==> config.mk <==
export PLATFORM = ihp-sg13g2
export DESIGN_NAME = rf_port_arbiter_flat
export DESIGN_NICKNAME = d
export VERILOG_FILES = /design/src/rtl/rf_port_arbiter_if.sv /design/src/rtl/rf_port_arbiter.sv /design/src/flat_wrapper.sv
export SDC_FILE = /design/constraint.sdc
export NUM_CORES = 1
export LEC_CHECK = 0
export BUFFER_PORTS_ARGS = -buffer_cell sg13g2_buf_2
export CAP_MARGIN = 20
export CORE_ASPECT_RATIO = 0.9
export CORE_MARGIN = 25
export CORE_UTILIZATION = 50
export CTS_CLUSTER_DIAMETER = 100
export CTS_CLUSTER_SIZE = 4
export DETAILED_ROUTE_END_ITERATION = 10
export PLACE_DENSITY = 0.92
export SYNTH_ARGS = -nofsm -noshare
export SYNTH_HDL_FRONTEND = slang
export SYNTH_SLANG_ARGS = --single-unit
==> constraint.sdc <==
create_clock -name CLK -period 1.75 [get_ports CLK]
set_input_delay 0.175 -clock CLK [delete_from_list [all_inputs] [get_ports CLK]]
set_output_delay 0.175 -clock CLK [all_outputs]
set_load 0.03 [all_outputs]
==> src/rtl/rf_port_arbiter_if.sv <==
// One requester's command/response bundle toward the register-file arbiter.
// REQ_VALID/REQ_READY: a command transfers on the rising edge where both are high;
// the requester keeps REQ_VALID and payload steady until then. RSP_VALID is a one-cycle pulse.
interface rf_port_arbiter_if;
    logic        REQ_VALID;
    logic        REQ_READY;
    logic        REQ_WR;
    logic [2:0]  RS_ID;
    logic [2:0]  RT_ID;
    logic [2:0]  W_ID;
    logic [15:0] WDATA;
    logic        RSP_VALID;
    logic [15:0] RDATA1;
    logic [15:0] RDATA2;

    modport master (
        output REQ_VALID, REQ_WR, RS_ID, RT_ID, W_ID, WDATA,
        input  REQ_READY, RSP_VALID, RDATA1, RDATA2
    );

    modport slave (
        input  REQ_VALID, REQ_WR, RS_ID, RT_ID, W_ID, WDATA,
        output REQ_READY, RSP_VALID, RDATA1, RDATA2
    );
endinterface

==> src/rtl/rf_port_arbiter.sv <==
// Arbitrates the single register-file port between core (A) and debug/load (B),
// sequencing one command at a time: IDLE -> ISSUE -> (WAIT for reads) -> RESP.
module rf_port_arbiter #(
    parameter int unsigned PRIO_MODE = 0
) (
    input  logic               CLK,
    input  logic               RST,
    rf_port_arbiter_if.slave   a_if,
    rf_port_arbiter_if.slave   b_if,
    output logic [2:0]         RF_RS_ID,
    output logic [2:0]         RF_RT_ID,
    output logic [2:0]         RF_W_ID,
    output logic               RF_WE,
    output logic [15:0]        RF_WDATA,
    input  logic [15:0]        RF_RDATA1,
    input  logic [15:0]        RF_RDATA2,
    output logic [1:0]         state_dbg_o
);

    typedef enum logic [1:0] {
        S_IDLE  = 2'd0,
        S_ISSUE = 2'd1,
        S_WAIT  = 2'd2,
        S_RESP  = 2'd3
    } state_e;

    state_e      state_q, state_d;
    logic        pref_b_q;
    logic        wr_q, owner_q, rf_we_q;
    logic [2:0]  rs_q, rt_q, w_q;
    logic [15:0] wdata_q, rdata1_q, rdata2_q;

    logic        a_pref, idle_ok, a_ready, b_ready, hs;
    logic        a_rsp, b_rsp;
    logic        wr_d;
    logic [2:0]  rs_d, rt_d, w_d;
    logic [15:0] wdata_d;

    always_ff @(posedge CLK) begin
        if (RST) state_q <= S_IDLE;
        else     state_q <= state_d;
    end

    always_comb begin
        state_d = state_q;
        case (state_q)
            S_IDLE:  if (hs) state_d = S_ISSUE;
            S_ISSUE: state_d = wr_q ? S_RESP : S_WAIT;
            S_WAIT:  state_d = S_RESP;
            S_RESP:  state_d = S_IDLE;
            default: state_d = S_IDLE;
        endcase
    end

    // Preference flips to the port not granted last, unless A has fixed priority.
    always_comb begin
        a_pref  = (PRIO_MODE != 0) || !pref_b_q;
        idle_ok = (state_q == S_IDLE) && !RST;
        a_ready = idle_ok && a_if.REQ_VALID && (!b_if.REQ_VALID || a_pref);
        b_ready = idle_ok && b_if.REQ_VALID && (!a_if.REQ_VALID || !a_pref);
        hs      = a_ready || b_ready;
        a_rsp   = (state_q == S_RESP) && !owner_q;
        b_rsp   = (state_q == S_RESP) &&  owner_q;
    end

    always_comb begin
        wr_d    = b_ready ? b_if.REQ_WR : a_if.REQ_WR;
        rs_d    = b_ready ? b_if.RS_ID  : a_if.RS_ID;
        rt_d    = b_ready ? b_if.RT_ID  : a_if.RT_ID;
        w_d     = b_ready ? b_if.W_ID   : a_if.W_ID;
        wdata_d = b_ready ? b_if.WDATA  : a_if.WDATA;
    end

    // The command registers double as the RF drive, so ISSUE sees them one edge after the grant.
    always_ff @(posedge CLK) begin
        if (RST) begin
            pref_b_q <= 1'b0;
            wr_q     <= 1'b0;
            owner_q  <= 1'b0;
            rf_we_q  <= 1'b0;
            rs_q     <= '0;
            rt_q     <= '0;
            w_q      <= '0;
            wdata_q  <= '0;
            rdata1_q <= '0;
            rdata2_q <= '0;
        end else begin
            rf_we_q <= 1'b0;
            if (hs) begin
                pref_b_q <= a_ready;
                owner_q  <= b_ready;
                wr_q     <= wr_d;
                rf_we_q  <= wr_d;
                rs_q     <= rs_d;
                rt_q     <= rt_d;
                w_q      <= w_d;
                wdata_q  <= wdata_d;
            end
            if (state_q == S_WAIT) begin
                rdata1_q <= RF_RDATA1;
                rdata2_q <= RF_RDATA2;
            end
        end
    end

    assign a_if.REQ_READY = a_ready;
    assign b_if.REQ_READY = b_ready;
    assign a_if.RSP_VALID = a_rsp;
    assign b_if.RSP_VALID = b_rsp;
    assign a_if.RDATA1    = rdata1_q;
    assign a_if.RDATA2    = rdata2_q;
    assign b_if.RDATA1    = rdata1_q;
    assign b_if.RDATA2    = rdata2_q;

    assign RF_RS_ID    = rs_q;
    assign RF_RT_ID    = rt_q;
    assign RF_W_ID     = w_q;
    assign RF_WE       = rf_we_q;
    assign RF_WDATA    = wdata_q;
    assign state_dbg_o = state_q;

endmodule

==> src/flat_wrapper.sv <==
// flat-port wrapper written by rule: the top's interface ports become plain ports
module rf_port_arbiter_flat 
#(
    parameter int unsigned PRIO_MODE = 0
)
  (CLK, RST, RF_RS_ID, RF_RT_ID, RF_W_ID, RF_WE, RF_WDATA, RF_RDATA1, RF_RDATA2, state_dbg_o, a_if_REQ_VALID, a_if_REQ_WR, a_if_RS_ID, a_if_RT_ID, a_if_W_ID, a_if_WDATA, a_if_REQ_READY, a_if_RSP_VALID, a_if_RDATA1, a_if_RDATA2, b_if_REQ_VALID, b_if_REQ_WR, b_if_RS_ID, b_if_RT_ID, b_if_W_ID, b_if_WDATA, b_if_REQ_READY, b_if_RSP_VALID, b_if_RDATA1, b_if_RDATA2);
  rf_port_arbiter_if a_if_i ();
  rf_port_arbiter_if b_if_i ();
  input  logic CLK;
  input  logic RST;
  output logic [2:0] RF_RS_ID;
  output logic [2:0] RF_RT_ID;
  output logic [2:0] RF_W_ID;
  output logic RF_WE;
  output logic [15:0] RF_WDATA;
  input  logic [15:0] RF_RDATA1;
  input  logic [15:0] RF_RDATA2;
  output logic [1:0] state_dbg_o;
  input wire logic [$bits(a_if_i.REQ_VALID)-1:0] a_if_REQ_VALID;
  input wire logic [$bits(a_if_i.REQ_WR)-1:0] a_if_REQ_WR;
  input wire logic [$bits(a_if_i.RS_ID)-1:0] a_if_RS_ID;
  input wire logic [$bits(a_if_i.RT_ID)-1:0] a_if_RT_ID;
  input wire logic [$bits(a_if_i.W_ID)-1:0] a_if_W_ID;
  input wire logic [$bits(a_if_i.WDATA)-1:0] a_if_WDATA;
  output wire logic [$bits(a_if_i.REQ_READY)-1:0] a_if_REQ_READY;
  output wire logic [$bits(a_if_i.RSP_VALID)-1:0] a_if_RSP_VALID;
  output wire logic [$bits(a_if_i.RDATA1)-1:0] a_if_RDATA1;
  output wire logic [$bits(a_if_i.RDATA2)-1:0] a_if_RDATA2;
  input wire logic [$bits(b_if_i.REQ_VALID)-1:0] b_if_REQ_VALID;
  input wire logic [$bits(b_if_i.REQ_WR)-1:0] b_if_REQ_WR;
  input wire logic [$bits(b_if_i.RS_ID)-1:0] b_if_RS_ID;
  input wire logic [$bits(b_if_i.RT_ID)-1:0] b_if_RT_ID;
  input wire logic [$bits(b_if_i.W_ID)-1:0] b_if_W_ID;
  input wire logic [$bits(b_if_i.WDATA)-1:0] b_if_WDATA;
  output wire logic [$bits(b_if_i.REQ_READY)-1:0] b_if_REQ_READY;
  output wire logic [$bits(b_if_i.RSP_VALID)-1:0] b_if_RSP_VALID;
  output wire logic [$bits(b_if_i.RDATA1)-1:0] b_if_RDATA1;
  output wire logic [$bits(b_if_i.RDATA2)-1:0] b_if_RDATA2;
  assign a_if_i.REQ_VALID = a_if_REQ_VALID;
  assign a_if_i.REQ_WR = a_if_REQ_WR;
  assign a_if_i.RS_ID = a_if_RS_ID;
  assign a_if_i.RT_ID = a_if_RT_ID;
  assign a_if_i.W_ID = a_if_W_ID;
  assign a_if_i.WDATA = a_if_WDATA;
  assign a_if_REQ_READY = a_if_i.REQ_READY;
  assign a_if_RSP_VALID = a_if_i.RSP_VALID;
  assign a_if_RDATA1 = a_if_i.RDATA1;
  assign a_if_RDATA2 = a_if_i.RDATA2;
  assign b_if_i.REQ_VALID = b_if_REQ_VALID;
  assign b_if_i.REQ_WR = b_if_REQ_WR;
  assign b_if_i.RS_ID = b_if_RS_ID;
  assign b_if_i.RT_ID = b_if_RT_ID;
  assign b_if_i.W_ID = b_if_W_ID;
  assign b_if_i.WDATA = b_if_WDATA;
  assign b_if_REQ_READY = b_if_i.REQ_READY;
  assign b_if_RSP_VALID = b_if_i.RSP_VALID;
  assign b_if_RDATA1 = b_if_i.RDATA1;
  assign b_if_RDATA2 = b_if_i.RDATA2;
  rf_port_arbiter #(.PRIO_MODE(PRIO_MODE)) u_core (.CLK(CLK), .RST(RST), .a_if(a_if_i), .b_if(b_if_i), .RF_RS_ID(RF_RS_ID), .RF_RT_ID(RF_RT_ID), .RF_W_ID(RF_W_ID), .RF_WE(RF_WE), .RF_WDATA(RF_WDATA), .RF_RDATA1(RF_RDATA1), .RF_RDATA2(RF_RDATA2), .state_dbg_o(state_dbg_o));
endmodule
==> ihp-sg13g2_excerpts/config.mk <==
# Excerpt of ihp-sg13g2/config.mk
# The design's config.mk overrides what is set with ?=.
export DONT_USE_CELLS += \
sg13g2_lgcp_1 \
sg13g2_sighold \
sg13g2_slgcp_1 \
sg13g2_dfrbp_2
export CORE_MARGIN ?= 17.5
export PLACE_DENSITY ?= 0.65
export MIN_ROUTING_LAYER    ?= Metal2
export MAX_ROUTING_LAYER    ?= Metal5
==> ihp-sg13g2_excerpts/tech.lef <==
# Excerpt of ihp-sg13g2/lef/sg13g2_tech.lef
LAYER Metal2
  TYPE ROUTING ;
  DIRECTION VERTICAL ;
  PITCH 0.48 ;
  WIDTH 0.20 ;
END Metal2
LAYER Metal3
  TYPE ROUTING ;
  DIRECTION HORIZONTAL ;
  PITCH 0.42 ;
  WIDTH 0.20 ;
END Metal3
LAYER Metal4
  TYPE ROUTING ;
  DIRECTION VERTICAL ;
  PITCH 0.48 ;
  WIDTH 0.20 ;
END Metal4
LAYER Metal5
  TYPE ROUTING ;
  DIRECTION HORIZONTAL ;
  PITCH 0.42 ;
  WIDTH 0.20 ;
END Metal5
# Excerpt of ihp-sg13g2/lef/sg13g2_stdcell.lef
SITE CoreSite
  CLASS CORE ;
  SIZE 0.48 BY 3.78 ;
END CoreSite
==> ihp-sg13g2_excerpts/setRC.tcl <==
# Excerpt of ihp-sg13g2/setRC.tcl
# Resistance in kohm and capacitance in pF, per um of wire. Final timing uses extracted values instead.
set_layer_rc -layer Metal2 -resistance 2.53519E-03 -capacitance 1.69121E-04
set_layer_rc -layer Metal3 -resistance 1.54329E-03 -capacitance 1.82832E-04
set_layer_rc -layer Metal4 -resistance 6.31424E-04 -capacitance 1.66454E-04
set_layer_rc -layer Metal5 -resistance 6.84051E-04 -capacitance 8.57431E-05
set_wire_rc -signal -resistance 2.07259E-03 -capacitance 1.73072E-04
set_wire_rc -clock -resistance 2.48603E-03 -capacitance 1.44812E-04
==> ihp-sg13g2_excerpts/cells.lib <==
/* Parts of the Liberty data used for synthesis and timing (excerpt, values as in the source). It
   holds, for a selection of cell families, the type with the most total area after synthesis of run
   1. It also covers part of the worst setup path after layout of run 1. Delay tables are given for
   some arcs of that path, cut to the rows and columns near its slews and loads. Other cells,
   attributes and tables are omitted. */
/* ihp-sg13g2/lib/sg13g2_stdcell_typ_1p20V_25C.lib */
library (sg13g2_stdcell_typ_1p20V_25C) {
  delay_model : table_lookup;
  capacitive_load_unit (1,pf);
  leakage_power_unit : "1pW";
  time_unit : "1ns";
  voltage_unit : "1V";
  input_threshold_pct_fall : 50;
  input_threshold_pct_rise : 50;
  nom_temperature : 25;
  nom_voltage : 1.2;
  output_threshold_pct_fall : 50;
  output_threshold_pct_rise : 50;
  slew_lower_threshold_pct_fall : 20;
  slew_lower_threshold_pct_rise : 20;
  slew_upper_threshold_pct_fall : 80;
  slew_upper_threshold_pct_rise : 80;
  operating_conditions (sg13g2_stdcell_typ_1p20V_25C) {
    process : 1;
    temperature : 25;
    voltage : 1.2;
  }
  lu_table_template (TIMING_DELAY_7x7ds1) {
    variable_1 : input_net_transition;
    variable_2 : total_output_net_capacitance;
  }
  cell (sg13g2_a21oi_1) {
    area : 9.072;
    cell_leakage_power : 114.477;
    pin (Y) {
      direction : "output";
      function : "!((A1*A2)+B1)";
      max_capacitance : 0.3;
    }
    pin (A1) {
      direction : "input";
      capacitance : 0.00301392;
    }
    pin (A2) {
      direction : "input";
      capacitance : 0.00304949;
    }
    pin (B1) {
      direction : "input";
      capacitance : 0.00287829;
    }
  }
  cell (sg13g2_buf_1) {
    area : 7.2576;
    cell_leakage_power : 110.317;
    pin (X) {
      direction : "output";
      function : "A";
      max_capacitance : 0.3;
      timing () {
        related_pin : "A";
        timing_sense : positive_unate;
        timing_type : combinational;
        cell_fall (TIMING_DELAY_7x7ds1) {
          index_1 ("0.0186, 0.0966");
          index_2 ("0.001, 0.0234");
          values ( \
            "0.0526983, 0.107891", \
            "0.0854813, 0.142136" \
          );
        }
      }
    }
    pin (A) {
      direction : "input";
      capacitance : 0.00226339;
    }
  }
  cell (sg13g2_buf_2) {
    area : 9.072;
    pin (X) {
      direction : "output";
      function : "A";
      max_capacitance : 0.6;
      timing () {
        related_pin : "A";
        timing_sense : positive_unate;
        timing_type : combinational;
        cell_rise (TIMING_DELAY_7x7ds1) {
          index_1 ("0.0966, 0.174, 0.3294");
          index_2 ("0.001, 0.0468");
          values ( \
            "0.0935084, 0.164723", \
            "0.117733, 0.190429", \
            "0.152792, 0.229717" \
          );
        }
      }
    }
    pin (A) {
      direction : "input";
      capacitance : 0.00261926;
    }
  }
  cell (sg13g2_dfrbpq_1) {
    area : 48.9888;
    cell_leakage_power : 510.516;
    pin (Q) {
      direction : "output";
      function : "IQ";
      max_capacitance : 0.3;
      timing () {
        related_pin : "CLK";
        timing_sense : non_unate;
        timing_type : rising_edge;
        cell_fall (TIMING_DELAY_7x7ds1) {
          index_1 ("0.0186, 0.0966");
          index_2 ("0.001, 0.0234, 0.039");
          values ( \
            "0.154285, 0.209118, 0.243731", \
            "0.191894, 0.246853, 0.281603" \
          );
        }
      }
    }
    pin (CLK) {
      direction : "input";
      capacitance : 0.00276968;
    }
    pin (D) {
      direction : "input";
      capacitance : 0.00141962;
    }
    pin (RESET_B) {
      direction : "input";
      capacitance : 0.00508666;
    }
    ff (IQ,IQN) {
      clear : "RESET_B'";
      clocked_on : "CLK";
      next_state : "D";
    }
  }
  cell (sg13g2_inv_2) {
    area : 7.2576;
    pin (Y) {
      direction : "output";
      function : "!(A)";
      max_capacitance : 0.6;
      timing () {
        related_pin : "A";
        timing_sense : negative_unate;
        timing_type : combinational;
        cell_rise (TIMING_DELAY_7x7ds1) {
          index_1 ("0.174, 0.3294, 0.6408");
          index_2 ("0.001, 0.0468, 0.078");
          values ( \
            "0.0413265, 0.160105, 0.210484", \
            "0.0504743, 0.212087, 0.275556", \
            "0.0607632, 0.287058, 0.372857" \
          );
        }
      }
    }
    pin (A) {
      direction : "input";
      capacitance : 0.00567488;
    }
  }
  cell (sg13g2_nand2_1) {
    area : 7.2576;
    cell_leakage_power : 81.2456;
    pin (Y) {
      direction : "output";
      function : "!(A*B)";
      max_capacitance : 0.3;
    }
    pin (A) {
      direction : "input";
      capacitance : 0.00288593;
    }
    pin (B) {
      direction : "input";
      capacitance : 0.00297812;
    }
  }
  cell (sg13g2_nand3_1) {
    area : 9.072;
    pin (Y) {
      direction : "output";
      function : "!(A*B*C)";
      max_capacitance : 0.3;
      timing () {
        related_pin : "B";
        timing_sense : negative_unate;
        timing_type : combinational;
        cell_fall (TIMING_DELAY_7x7ds1) {
          index_1 ("0.0186, 0.0966, 0.174");
          index_2 ("0.039, 0.0648, 0.108");
          values ( \
            "0.281644, 0.435409, 0.692412", \
            "0.316535, 0.470481, 0.727995", \
            "0.349713, 0.504202, 0.761771" \
          );
        }
      }
    }
    pin (A) {
      direction : "input";
      capacitance : 0.00287977;
    }
    pin (B) {
      direction : "input";
      capacitance : 0.00300949;
    }
    pin (C) {
      direction : "input";
      capacitance : 0.00297917;
    }
  }
  cell (sg13g2_nor2_1) {
    area : 7.2576;
    cell_leakage_power : 82.9235;
    pin (Y) {
      direction : "output";
      function : "!(A+B)";
      max_capacitance : 0.3;
    }
    pin (A) {
      direction : "input";
      capacitance : 0.00304068;
    }
    pin (B) {
      direction : "input";
      capacitance : 0.00291906;
    }
  }
  cell (sg13g2_nor3_2) {
    area : 16.3296;
    pin (Y) {
      direction : "output";
      function : "!(A+B+C)";
      max_capacitance : 0.6;
      timing () {
        related_pin : "B";
        timing_sense : negative_unate;
        timing_type : combinational;
        cell_rise (TIMING_DELAY_7x7ds1) {
          index_1 ("0.0186, 0.0966");
          index_2 ("0.001, 0.0468, 0.078");
          values ( \
            "0.0646975, 0.269395, 0.406645", \
            "0.0892436, 0.298488, 0.43628" \
          );
        }
      }
    }
    pin (A) {
      direction : "input";
      capacitance : 0.00575969;
    }
    pin (B) {
      direction : "input";
      capacitance : 0.0057518;
    }
    pin (C) {
      direction : "input";
      capacitance : 0.00557185;
    }
  }
}
==> Yosys cells after proc, flatten, opt, wreduce, memory -nomap -nowiden <==
Index checks and enable logic that the tools add are counted.
{ "word_totals": {"output_inout_bits": 96, "reg_bits": 63, "in_bits": 88, "elab_cells": 41} }
{ "op_classes": {"eq_ne": 4, "reduce_logical": 17, "bitwise": 1, "mux": 8} }
{ "op_table": {"columns": ["operator", "n"], "rows": [
  ["2-to-1 mux 16 bit", 1],
  ["2-to-1 mux 3 bit", 3],
  ["one-hot mux 2 bit (4 select lines)", 1],
  ["logical AND 1 bit", 7],
  ["zero test 1 bit", 5],
  ["== test 2 bit (second input constant)", 2],
  ["logical OR 1 bit", 3],
  ["== test 2 x 1 -> 1 bit (second input constant)", 1],
  ["zero test 2 bit", 1],
  ["2-to-1 mux 1 bit", 2],
  ["2-to-1 mux 2 bit", 1],
  ["!= test 2 x 1 -> 1 bit (second input constant)", 1],
  ["OR reduction 2 bit", 1],
  ["inverter 1 bit", 1]
]} }

==> Depth between registers and ports, before layout <==
Gate-level depths: netlist of run 1.
{ "depth": {"ltp_word": 7, "mapped_depth": 7, "depth_no_buf": 5} }

==> Worst setup path before layout of run 1 <==
OpenSTA, ideal clock, no wires.
{ "synth_path": {"path_type": "flip-flop to flip-flop", "start": "register u_core.state_q[1], in the netlist u_core.state_dbg_o[1]", "end": "register u_core.wr_q", "t_arrival_ns": 0.894, "period_less_slack_ns": 1.017, "path_buffers": 1, "path_slack_ns": 0.733, "t_required_ns": 1.626, "setup_ns": 0.124, "path_stages_with_launch": 7, "cell_sequence": "dfrbpq_1 > nor3_2 > nand3_1 > buf_4 > inv_1 > a21oi_1 > a21oi_1"} }
{ "synth_between": {"elab_chain_len": 5, "elab_cells_between_ends": 8, "classes_between": "1 x mux; 7 x reduce/logical"} }
{ "synth_rtl": {"columns": ["element", "line", "text"], "rows": [
  ["start: declaration", "rf_port_arbiter.sv:27", "state_e state_q, state_d;"],
  ["start signal: assignment", "rf_port_arbiter.sv:41", "else state_q <= state_d;"],
  ["zero test 2 bit (*)", "rf_port_arbiter.sv:58", "idle_ok = (state_q == S_IDLE) && !RST;"],
  ["logical AND 1 bit (*)", "rf_port_arbiter.sv:58", null],
  ["logical AND 1 bit (*) (2 in a row)", "rf_port_arbiter.sv:60", "b_ready = idle_ok && b_if.REQ_VALID && (!a_if.REQ_VALID || !a_pref);"],
  ["via b_if_REQ_READY", "flat_wrapper.sv:35", "output wire logic [$bits(b_if_i.REQ_READY)-1:0] b_if_REQ_READY;"],
  ["2-to-1 mux 1 bit / logical OR 1 bit (equally long branches)", "rf_port_arbiter.sv:67, rf_port_arbiter.sv:61", null],
  ["end signal: assignment", "rf_port_arbiter.sv:92", "wr_q <= wr_d;"],
  ["end: declaration", "rf_port_arbiter.sv:29", "logic wr_q, owner_q, rf_we_q;"]
]} }
The timed path passes the listed nets; every way through them passes the cells marked *.
A chain may end at the register's enable or synchronous reset.

==> Worst setup path in the final report of run 1 <==
{ "layout_path": {"start": "register u_core.state_q[0], in the netlist u_core.state_dbg_o[0]", "end": "output port a_if_REQ_READY"} }
{ "layout_between": {"elab_chain_len": 4} }
{ "layout_rtl": {"columns": ["element", "line", "text"], "rows": [
  ["zero test 2 bit", "rf_port_arbiter.sv:58", null],
  ["logical AND 1 bit", "rf_port_arbiter.sv:58", null],
  ["logical AND 1 bit (2 in a row)", "rf_port_arbiter.sv:59", "a_ready = idle_ok && a_if.REQ_VALID && (!b_if.REQ_VALID || a_pref);"],
  ["end: declaration", "flat_wrapper.sv:25", "output wire logic [$bits(a_if_i.REQ_READY)-1:0] a_if_REQ_READY;"]
]} }
No other way between the ends.

==> Use of the excerpt's cells after synthesis of run 1 <==
{ "synth_cell_usage": {"columns": ["cell", "n", "total_area_um2"], "rows": [
  ["dfrbpq_1", 63, 3086.3],
  ["nand2_1", 69, 500.8],
  ["nor2_1", 52, 377.4],
  ["buf_1", 44, 319.3],
  ["a21oi_1", 35, 317.5],
  ["nor3_2", 2, 32.7],
  ["buf_2", 3, 27.2],
  ["nand3_1", 2, 18.1],
  ["inv_2", 1, 7.3],
  ["types not in the excerpt (13)", 75, 751.1],
  ["all cells", 346, 5437.7]
]} }

==> Cell delays on the worst setup path of the routed design of run 1 <==
With extracted wires. A load is pins plus wire; the timer also models wire resistance, so a delay can differ from the table's value at that load.
{ "layout_launch": {"path_type": "flip-flop to output port", "launch_clk_at_ns": 0.3221} }
{ "layout_path_arcs": {"columns": ["cell", "pins", "edge_in_out", "input_wire_delay_ns", "in_slew_ns", "fanout", "load_cap_pF", "cell_delay_ns", "out_arrival_ns"], "rows": [
  ["dfrbpq_1", "CLK -> Q", "rise -> fall", 0.0000, 0.0312, 5, 0.0188, 0.2039, 0.5260],
  ["buf_1", "A -> X", "fall -> fall", 0.0002, 0.0656, 5, 0.0221, 0.1250, 0.6512],
  ["nor3_2", "B -> Y", "fall -> rise", 0.0002, 0.0767, 3, 0.0111, 0.1289, 0.7802],
  ["nand3_1", "B -> Y", "rise -> fall", 0.0001, 0.1086, 8, 0.0470, 0.3688, 1.1491],
  ["inv_2", "A -> Y", "fall -> rise", 0.0005, 0.3976, 4, 0.0191, 0.1220, 1.2716],
  ["buf_2", "A -> X", "rise -> rise", 0.0000, 0.1054, 1, 0.0358, 0.1500, 1.4216]
]} }
{ "layout_path_end": {"t_arrival_ns": 1.4225, "t_required_ns": 1.5750, "path_slack_ns": 0.1525} }

==> results.txt, run 1 <==
- In this run, CTS created clock tree buffers numbering 17.
* Number of max-fanout violations in the final report: 1
* Number of hold violations in the final report: 0
* PwrDens: 482 nW/um^2
* Largest net degree at the start of global routing: 17
- Final Setup Violations: 0
- Number of unique standard cell types used by synthesis: 22
- Static timing analysis puts the maximum clock frequency at 0.626 GHz.
- A synthesized cell averages 15.7 sq um.
- Share of the core filled with cells: 74.5%
- Initial Utilization: 52.6%
- Reg-to-reg critical path startpoint: u_core.state_dbg_o[0]$_SDFFE_PP0P_
- Half-perimeter wire length of the detailed placement result: 12900 um
- The later pin in the worst-skew pair is clocked with a latency of 0.32 ns.
- Hold Path Class: in -> reg
- Initial antenna violation count: 0
* Placeable core region: 10300 sq um
- Leaving out fill and tap cells, the most frequent cell in the layout is buf_2.
- The routed design could run at a clock period as short as 1.60 ns.
- Buffer cell driving the clock tree root: buf_4
- Startpoint type of the worst setup path: register
* Post-synth design cell area: 5440 sq um
- The number of antenna diodes in the final layout is 0.
* Remaining global-route overflow: 0
* Static Leak: 213 nW
* Maximum fanout along the worst path: 8
- The via count of the first global-routing pass was 3116.
- GPL Wtd Cong: 0.619
- Counting every sink on the clock net gives 63.
* 1st-iter DRT viols: 188
- For this run, the number of Yosys warnings is 1.
- Of the cells placed in the final design, the portion with a size suffix greater than 1 is 35.3%.
- Sum of negative setup slack: 0 ns
- For this run, the post-layout net count is 676.
- The sequential cells in the finished layout cover a total of 3090 sq um.
- Dividing the final minimum period by the clock period gives 91.3%.
- In this run, synthesis produced a sequential element count of 63.
- Die boundary height: 149 um
- Commonest cells after routing, fill and taps aside: buf_2, nand2_1, dfrbpq_1, tiehi, nor2_1
- Violations in the final reports: max-fanout violations
* Num tapcells: 0
- Multi-input logic area: 1830 sq um
- Share of the yosys chip area belonging to registers: 56.8%
- Via count of the routed design: 2993
- Worst vdd rail ir drop: 7.16 mV
* Post-detailed-routing wire length: 15400 um
- Counting along the longest clock path gives a buffer depth of 2.
- Setup repair after global routing left no endpoint under its margin.
* I/O pin count: 184
- After detailed routing, the Metal4 layer carries 342 um of wire.
* IO Port Bufs: 183
* Max_cap viols: 0
- Gates resized during post-CTS repair numbered 0.
- CTS tree: done
- For the pin with the worst max-slew slack, the measured transition is 0.398 ns.
- The max-slew violation total from the final report was 0.
- Total die area: 23800 sq um
* Wire length the detailed router placed on Metal2: 8030 um
* Slew margin rel.: 84.1%
- The startpoint identified for the worst hold timing path is RF_RDATA2[13].
- After filler insertion, the fill cell instance count of the layout stands at 492.
- Layout Area Growth over Synthesis: 41.8%
- Yosys attributes the largest share of cell area to dfrbpq_1, nand2_1, nor2_1, buf_1, a21oi_1.
- Fraction of post-synthesis cell area in the top cell type by area: 56.8%
* Residual antenna-violating net count after detailed routing: 0
- Clock input transition at the sequential cells of the worst setup and hold paths: 0.03 ns
* Kind of critical path: reg -> out
* Gate Count Post-Synth: 346
- Critical Path RT: 1.57 ns
* Die extent in x: 160 um
- Startpoint of the worst setup timing path: u_core.state_dbg_o[0]$_SDFFE_PP0P_
- For this run, design rule violations remaining after detail routing come to 0.
* Wire length of the first global-routing pass: 22500 um
- Length of routed Metal3 wiring: 7040 um
- After detailed routing, the number of vias per cell comes to 5.10.
* Number of placement rows: 25
* Cell taking the most area after synthesis: dfrbpq_1
* Clock H-tree levels: 4
- Post-route clock skew: 0.00291 ns
- Routed len/inst: 26.3 um
- Endpoint kind of the worst setup timing path: output port
- The pre-antenna-repair detailed-routing pass consisted of 4 iterations.
- Arrival time worst endpoint: 1.42 ns
- The flow ran to the end, but the final reports show violations.
- Across every metal layer, demand over resource in global routing totals 8.72%.
[where the power goes]
part	internal [W]	total (W)	switching, W
logic	0.000190	0.000514	0.000325
registers	0.00208	0.00212	0.0000396
clock network	0.000688	0.00108	0.000391
total	0.00296	0.00372	0.000756
[what timing repair did]
item,in CTS,in global routing
endpoints found under the hold margin,0,1
hold buffers,0,1
setup buffers,0,0
[routing by layer]
metal / GRT usage (%) / vias up / share of wire, %
Metal1: - / 1566 / -
Metal3: 14.2 / 67 / 46
Metal5: 0 / - / 0
Metal4: 0.251 / 0 / 2.2
Metal2: 21.3 / 1360 / 52
[critical path, stage by stage (launching register included)]
cell,delay [ns]
dfrbpq_1,0.20
buf_1,0.13
nor3_2,0.13
nand3_1,0.37
inv_2,0.12
buf_2,0.15
[state kept, by name, indices dropped and copies added (netlist names)]
name	count
u_core.RF_WDATA	16
u_core.a_if.RDATA1	16
u_core.a_if.RDATA2	16
u_core.RF_RS_ID	3
u_core.RF_RT_ID	3
u_core.RF_W_ID	3
u_core.state_dbg_o	2
u_core.RF_WE	1
u_core.owner_q	1
u_core.pref_b_q	1
u_core.wr_q	1
[Yosys cell counts (all sizes together)]
library cell	count
a22oi	1
nand3b	1
and2	1
buf	55
nor2b	2
inv	4
nor3	27
dfrbpq	63
tiehi	1
nor2	52
nand2b	3
nand2	69
and3	1
a21oi	35
o21ai	29
nand3	2
[through the flow]
step                instance area [sq um]  std cells  total power [W]  setup slack (ns)  hold slack, ns
finish                               7710        587          0.00372             0.153          0.0190
global placement                     7300        568          0.00263             0.531           0.290
detailed placement                   7300        568          0.00265             0.453           0.302
floorplan                            5890        408          0.00244             0.733           0.269
global route                         7710        587          0.00385            0.0590        0.000493
CTS                                  7690        586          0.00374             0.143         0.00844
[final cells by class]
cell class                 instances  share of cell area, %
clock buffer                      17                   5.08
clock inverter                     1                 0.0706
inverter                           4                  0.306
multi-input combinational        223                   23.7
sequential                        63                   40.0
tie                               63                   5.93
timing repair buffer             216                   24.8
[cell families (layout without fill, tap and decap cells)]
kind of cell	Yosys count	count (layout)	share of synthesized area, %
AND/OR/NAND/NOR	158	158	22.8
AO/OA/AOI/OAI	65	65	10.9
flip-flops	63	63	56.8
buffers and inverters	59	238	9.44
other	1	63	0.133
[worst paths after layout]
check,slack (ns),endpoint,cells after the start
min,0.02,u_core.a_if.RDATA2[13]$_SDFFE_PP0P_,3
max reg2reg,0.43,u_core.RF_RT_ID[1]$_SDFFE_PP0P_,6
max,0.15,a_if_REQ_READY,5
min reg2reg,0.31,u_core.wr_q$_SDFFE_PP0P_,2
No activity file was read; power rests on OpenSTA's default activity.
==> run 2, diff against run 1 <==
ABC_AREA = 1   (was unset)
PLACE_DENSITY = 0.91   (was 0.92)
TNS_END_PERCENT = 50   (was unset)
==> results.txt, run 2 <==
- Setup repair after global routing left no endpoint under its margin.
- The post-synthesis sequential area ratio came to 55.5% (-1.3 points).
- The total of cells resized after clock tree synthesis was 0 (unchanged).
- The cell count after synthesis came to 346 (unchanged).
- The post-CTS setup repair buffer count is 0 (unchanged).
- Final hold slack: 0.0140 ns (-0.00491 ns)
- Clock input transition at the sequential cells of the worst setup and hold paths: 0.03 ns (about the same)
- Num CTS Buffers: 17 (unchanged)
- Post-route DRC violation count: 0 (unchanged)
- Walking the worst path, the cells encountered are dlygate4sd3_1, buf_2, nor3_2, nand2_2, buf_1, inv_1, buf_2.
- The initial antenna violation count came to 0 (unchanged).
- GPL Wtd Cong: 0.570 (-7.8%)
* Layout fillers: 509 (+3.5%)
- In this run the worst setup path begins at RST.
- CTS tree: done
- The count of max-cap constraint violations came to 0 (unchanged).
* Detailed-router iteration count before antenna repair: 4 (unchanged)
- In this run the most critical hold path is launched from RF_RDATA1[2].
* Via count of the first global-routing pass: 3048 (-2.2%)
* Final Setup Violations: 0 (unchanged)
- Remaining global-route overflow: 0 (unchanged)
* Clock network latency to the later pin of the worst-skew pair: 0.33 ns (about the same)
- Commonest cells after routing, fill and taps aside: buf_2, dfrbpq_1, tiehi
* 1st-iter DRT viols: 265 (+41%)
- The share of the clock period used by the worst path after layout came to 82.9% (-8.4 points).
* Maximum fanout along the worst path: 7 (-1)
- Tightest Pin Transition: 0.368 ns (-0.0293 ns)
- Worst vdd rail ir drop: 4.55 mV (-36%)
* Wire length of the first global-routing pass: 23000 um (+2.1%)
- The delay of the slowest critical-path stage was 0.38 ns (about the same).
- GRT Overall Usage: 8.87% (+0.14 points)
- The count of port buffers added during placement was 183 (unchanged).
- The count of H-tree levels built during CTS was 4 (unchanged).
* Residual antenna-violating net count after detailed routing: 0 (unchanged)
- The number of synthesized register bits came to 63 (unchanged).
- The average detailed-routed wire length per instance came to 26.9 um (+2.4%).
- PwrDens: 639 nW/um^2 (+33%)
- I/O pin count: 184 (unchanged)
- Layout Area Growth over Synthesis: 44.5%
- The tap cell instance count came to 0 (unchanged).
* Post-route clock skew: 0.00322 ns (+0.000302 ns)
- The startpoint identified for the worst register-to-register timing path is u_core.state_dbg_o[1]$_SDFFE_PP0P_.
* Startpoint type of the worst setup path: primary input
- Total die area: 24200 sq um (+1.5%)
- The leakage power of the design was 233 nW (+9.1%).
- Slew margin rel.: 85.3% (+1.2 points)
- Final nets: 689 (+1.9%)
- Number of placement rows: 26 (+4.0%)
- The antenna diode count is 0 (unchanged).
* Kind of critical path: in -> out
- Via count of the routed design: 3056 (+2.1%)
* Sum of negative setup slack: 0 ns (unchanged)
* Die extent in x: 161 um (+0.78%)
* Post-synth design cell area: 5560 sq um (+2.3%)
- Most common library cells after synthesis: dfrbpq_1, o21ai_1, nor2_1
- The Metal2 wire length is 10200 um (+27%).
- Hold Path Class: in -> reg
* Maximum root-to-sink buffer count: 2 (unchanged)
- Largest net degree at the start of global routing: 17 (unchanged)
- The highest achievable clock rate was 0.690 GHz (+10%).
* Fraction of post-synthesis cell area in the top cell type by area: 55.5% (-1.3 points)
- The mean instance size in the synthesized netlist was 16.1 sq um (+2.3%).
- Buffer cell driving the clock tree root: buf_4
- Post-detailed-routing wire length: 16100 um (+4.7%)
- The count of clock tree sinks came to 63 (unchanged).
- The length of routed Metal4 wiring came to 196 um (-43%).
- Placeable core region: 10900 sq um (+4.9%)
* Top-count cell post-synth: dfrbpq_1
- Violations in the final reports: max-fanout violations
- Initial Utilization: 51.3% (-1.3 points)
- Leaving out fill and tap cells, the most frequent cell in the layout is buf_2.
- The number of endpoints with negative hold slack in the final report came to 0 (unchanged).
* Share of layout cells above drive strength 1: 37.7% (+2.4 points)
- The slowest stage of the critical path is the dlygate4sd3_1 cell.
* Cell taking the most area after synthesis: dfrbpq_1
- Routed via count divided by cell count: 5.09 (-0.11%)
* Top_reg_cell synth: dfrbpq_1
* Synth top area cells: dfrbpq_1, o21ai_1, nor2_1, nor3_2, a21oi_1
* Die boundary height: 150 um (+0.75%)
- The data required time of the worst path was 1.57 ns (about the same).
- The number of max-fanout violations in the final report was 1 (unchanged).
- The sum of Metal3 wire segment lengths after detailed routing was 5770 um (-18%).
* Final number of max-transition violations: 0 (unchanged)
- Run status: finished with violations
- Number of unique standard cell types used by synthesis: 16 (-27%)
- The count of warnings emitted by yosys came to 1 (unchanged).
- Clock period minus final worst setup slack: 1.45 ns (-0.147 ns)
- The signal arrival time at the worst endpoint is 1.28 ns (-0.14 ns).
* Most used cell, CP: buf_2
- Half-perimeter wire length of the detailed placement result: 13500 um (+4.6%)
* Endpoint kind of the worst setup timing path: output port
- The total power consumption of the routed design is 0.00514 W (+38%).
[run 2: final timing paths]
path,to,slack [ns],cells past startpoint
worst max-delay path,b_if_REQ_READY,0.30,7
worst min-delay path,u_core.a_if.RDATA1[2]$_SDFFE_PP0P_,0.01,3
worst max register to register,u_core.a_if.RDATA1[11]$_SDFFE_PP0P_,0.45,6
worst min register to register,u_core.RF_RT_ID[2]$_SDFFE_PP0P_,0.32,2
[run 2: worst max-delay path, delay by kind of cell]
| kind | cells | cell delay, ns |
|---|---|---|
| and+or+nand+nor | 2 | 0.29 |
| buffers and inverters | 5 | 0.82 |
[run 2: logic make-up (layout without fill, tap and decap cells)]
kind of cell | count (synthesis) | count (layout) | share of synthesized area, %
buffers and inverters | 94 | 286 | 12.7
DFF | 63 | 63 | 55.5
and+or+nand+nor | 92 | 92 | 16.1
other | 1 | 63 | 0.131
AOI/OAI and AO/OA | 96 | 96 | 15.7
[run 2: repair_timing]
| item | in CTS | in global routing |
|---|---|---|
| hold endpoints to repair | 1 | 11 |
| endpoints found under the setup margin | 0 | 0 |
| hold buffers | 1 | 11 |
[run 2: cell type report]
type                            count  area, sq um  share of cell area, %
Clock buffer                       17          392                   4.88
Clock inverter                      1         5.44                 0.0678
Inverter                           41          223                   2.78
Multi-Input combinational cell    188         1760                   22.0
Sequential cell                    63         3090                   38.4
Tie cell                           63          457                   5.69
Timing Repair Buffer              227         2110                   26.2
[run 2: power by group]
| part | switching (W) | internal [W] | total [W] |
|---|---|---|---|
| registers | 0.000152 | 0.00240 | 0.00255 |
| clock network | 0.000386 | 0.000688 | 0.00107 |
| logic | 0.00100 | 0.000509 | 0.00151 |
[run 2: routing by layer]
metal	GRT usage, %	share of wire [%]
Metal5	0	0.025
Metal3	11.4	36
Metal2	26.1	63
Metal4	0	1.2
[run 2: metrics by stage]
stage          util (%)  cell area [sq um]  setup WS, ns  std cells
2_1_floorplan         -               6010         0.781        408
3_3_place_gp       68.6               7440         0.560        570
6_report           74.0               8030         0.300        600
3_5_place_dp       68.6               7440         0.434        570
4_1_cts            72.4               7850         0.293        589
5_1_grt            74.0               8030         0.221        600
==> run 3, diff against run 2 <==
CORE_UTILIZATION = 46   (was 50)
PLACE_DENSITY = 0.85   (was 0.91)
clock period = 1.4 ns   (was 1.75 ns; I/O delays follow)
==> results.txt, run 3 (same netlist as run 2, synthesis figures left out) <==
- Run status: finished with violations
* Buffer cell driving the clock tree root: buf_4
- Clock H-tree levels: 4 (unchanged)
- The max-slew violation total from the final report is 0 (unchanged).
- PwrDens: 760 nW/um^2 (+19%)
- The deepest clock path buffer count came to 2 (unchanged).
* GPL Wtd Cong: 0.569 (-0.26%)
- Cell chain of the critical path: dlygate4sd3_1, buf_2, nor3_2, nand2_2, buf_4, buf_4, inv_1, buf_4
- The final hold slack was 0.0199 ns (+0.00591 ns).
- Num tapcells: 0 (unchanged)
- The via density per instance is 4.96 (-2.6%).
- Family with the most delay on the worst path: buffers and inverters
- Commonest cells after routing, fill and taps aside: buf_2, dfrbpq_1, tiehi
- Static Leak: 268 nW (+15%)
- The initial cell density of the core is 47.3% (-4.0 points).
- The wire length of the first global-routing pass came to 24500 um (+6.6%).
- The via count of the first global-routing pass is 3172 (+4.1%).
- The final HPWL from detailed placement came to 13400 um (-0.42%).
- The area enclosed by the die boundary was 25600 sq um (+5.9%).
- The number of buffer and inverter stages on the critical path came to 6 (+1).
- Number of sinks on the clock net: 63 (unchanged)
- The global-route congestion overflow total is 0 (unchanged).
* Hold Path Class: in -> reg
- The number of placement rows came to 27 (+3.8%).
- Number of max-fanout violations in the final report: 1 (unchanged)
* Sum of negative setup slack: 0 ns (unchanged)
- Leaving out fill and tap cells, the most frequent cell in the layout is buf_2.
* Placed standard-cell area: 7490 sq um (+0.63%)
- Residual antenna-violating net count after detailed routing: 0 (unchanged)
- Based on the critical path, the design can be clocked at up to 0.752 GHz.
- The headroom to the max-slew limit came to 91.2% (+5.9 points).
- The length of routed Metal4 wiring was 319 um (+63%).
* Arrival time worst endpoint: 1.19 ns (-0.09 ns)
* Final nets: 719 (+4.4%)
* Number of hold violations in the final report: 0 (unchanged)
* Unrepaired setup endpoints after global routing: no
- IO Port Bufs: 183 (unchanged)
* CTS tree: done
- Share of the clock period used by the worst path after layout: 95.0%
* Clock network latency to the later pin of the worst-skew pair: 0.32 ns (about the same)
- Die boundary height: 154 um (+2.8%)
* Clock input transition at the sequential cells of the worst setup and hold paths: 0.03 ns (about the same)
- Delay of the slowest critical-path stage: 0.37 ns (about the same)
- Post-route clock skew: 0.00267 ns (-0.000542 ns)
- The number of vias in the routed layout was 3125 (+2.3%).
* GRT Overall Usage: 8.79% (-0.080 points)
* Final Setup Violations: 0 (unchanged)
- The number of search-and-repair iterations in the first detailed-routing pass came to 4 (unchanged).
- The post-route cell area came to 8550 sq um (+6.4%).
- Violations in the final reports: max-fanout violations
- The slew of the pin with the lowest slew margin was 0.221 ns (-0.148 ns).
- Routed len/inst: 26.7 um (-0.70%)
* Placeable core region: 11800 sq um (+8.4%)
- The number of buffers added by the clock tree synthesis step came to 17 (unchanged).
* Critical Path RT: 1.26 ns (-0.31 ns)
- Largest net degree at the start of global routing: 17 (unchanged)
- The initial antenna violation count came to 0 (unchanged).
- The area growth from synthesis to layout is 53.7%.
- Counting I/O delays and the setup requirement, the final critical path takes 1.33 ns.
* Most used cell, CP: buf_4
- Total inserted antenna cells: 0 (unchanged)
* Post-route DRC violation count: 0 (unchanged)
- Maximum fanout along the worst path: 8 (+1)
- I/O pin count: 184 (unchanged)
- The critical path is of the in -> out type.
- Length of routed Metal3 wiring: 5910 um (+2.5%)
- Post-detailed-routing wire length: 16800 um (+4.3%)
- STA classifies the critical path endpoint as an output port.
- Among all stages on the critical path, the largest delay is contributed by dlygate4sd3_1.
* 1st-iter DRT viols: 179 (-32%)
- The fraction of layout instances using a drive strength above 1 was 37.1% (-0.52 points).
- The horizontal die dimension was 166 um (+2.9%).
* Startpoint type of the worst setup path: primary input
- Worst vdd rail ir drop: 8.64 mV (+90%)
- The Metal2 wire length was 10600 um (+4.2%).
* Max_cap viols: 0 (unchanged)
-- run 3: changes by cell type in the layout (fill, tap and decap cells not counted), sizes merged --
cell / delta
buf: +3
dlygate4sd3: +27
-- run 3: worst paths after layout --
kind,start,to,slack [ns],cells past startpoint
min,a_if_RS_ID[2],u_core.RF_RS_ID[2]$_SDFFE_PP0P_,0.02,3
max reg2reg,u_core.state_dbg_o[1]$_SDFFE_PP0P_,u_core.RF_WDATA[11]$_SDFFE_PP0P_,0.17,7
max,RST,a_if_REQ_READY,0.07,8
min reg2reg,u_core.wr_q$_SDFFE_PP0P_,u_core.wr_q$_SDFFE_PP0P_,0.32,2
-- run 3: through the flow --
step | setup WS [ns] | total power, W | util [%] | cells
2_1_floorplan | 0.431 | 0.00439 | - | 408
3_3_place_gp | 0.319 | 0.00501 | 63.7 | 572
3_5_place_dp | 0.232 | 0.00508 | 63.7 | 572
4_1_cts | 0.0147 | 0.00651 | 72.0 | 626
5_1_grt | 0.00880 | 0.00679 | 72.7 | 630
6_report | 0.0695 | 0.00650 | 72.7 | 630
-- run 3: repair_timing --
item | in CTS | in global routing
pin swaps | 1 | 0
hold buffers | 35 | 4
hold endpoints to repair | 35 | 4
cloned | 0 | 0
setup buffers | 1 | 0
resized for setup | 1 | 3
endpoints found under the setup margin | 1 | 1
-- run 3: worst reg2reg max path: cells and delay by family (launching register included) --
family,cells,stage delay (ns)
buffers and inverters,2,0.32
flip-flops,1,0.22
AND/OR/NAND/NOR,5,0.56
-- run 3: cell type report --
cell class / instances / area (sq um)
timing repair buffer: 257 / 2620
clock inverter: 1 / 5.44
clock buffer: 17 / 392
inverter: 41 / 223
multi-input combinational: 188 / 1760
sequential: 63 / 3090
tie: 63 / 457
fill: 564 / 3210
-- run 3: where the power goes --
part	switching (W)	internal [W]
registers	0.000187	0.00300
logic	0.00126	0.000697
clock network	0.000494	0.000860
-- run 3: per-layer routing --
metal	up-vias	track usage [%]	part of all wire (%)
Metal5	-	0	0
Metal3	68	11.0	35
Metal1	1653	-	-
Metal4	0	0	1.9
Metal2	1404	26.1	63
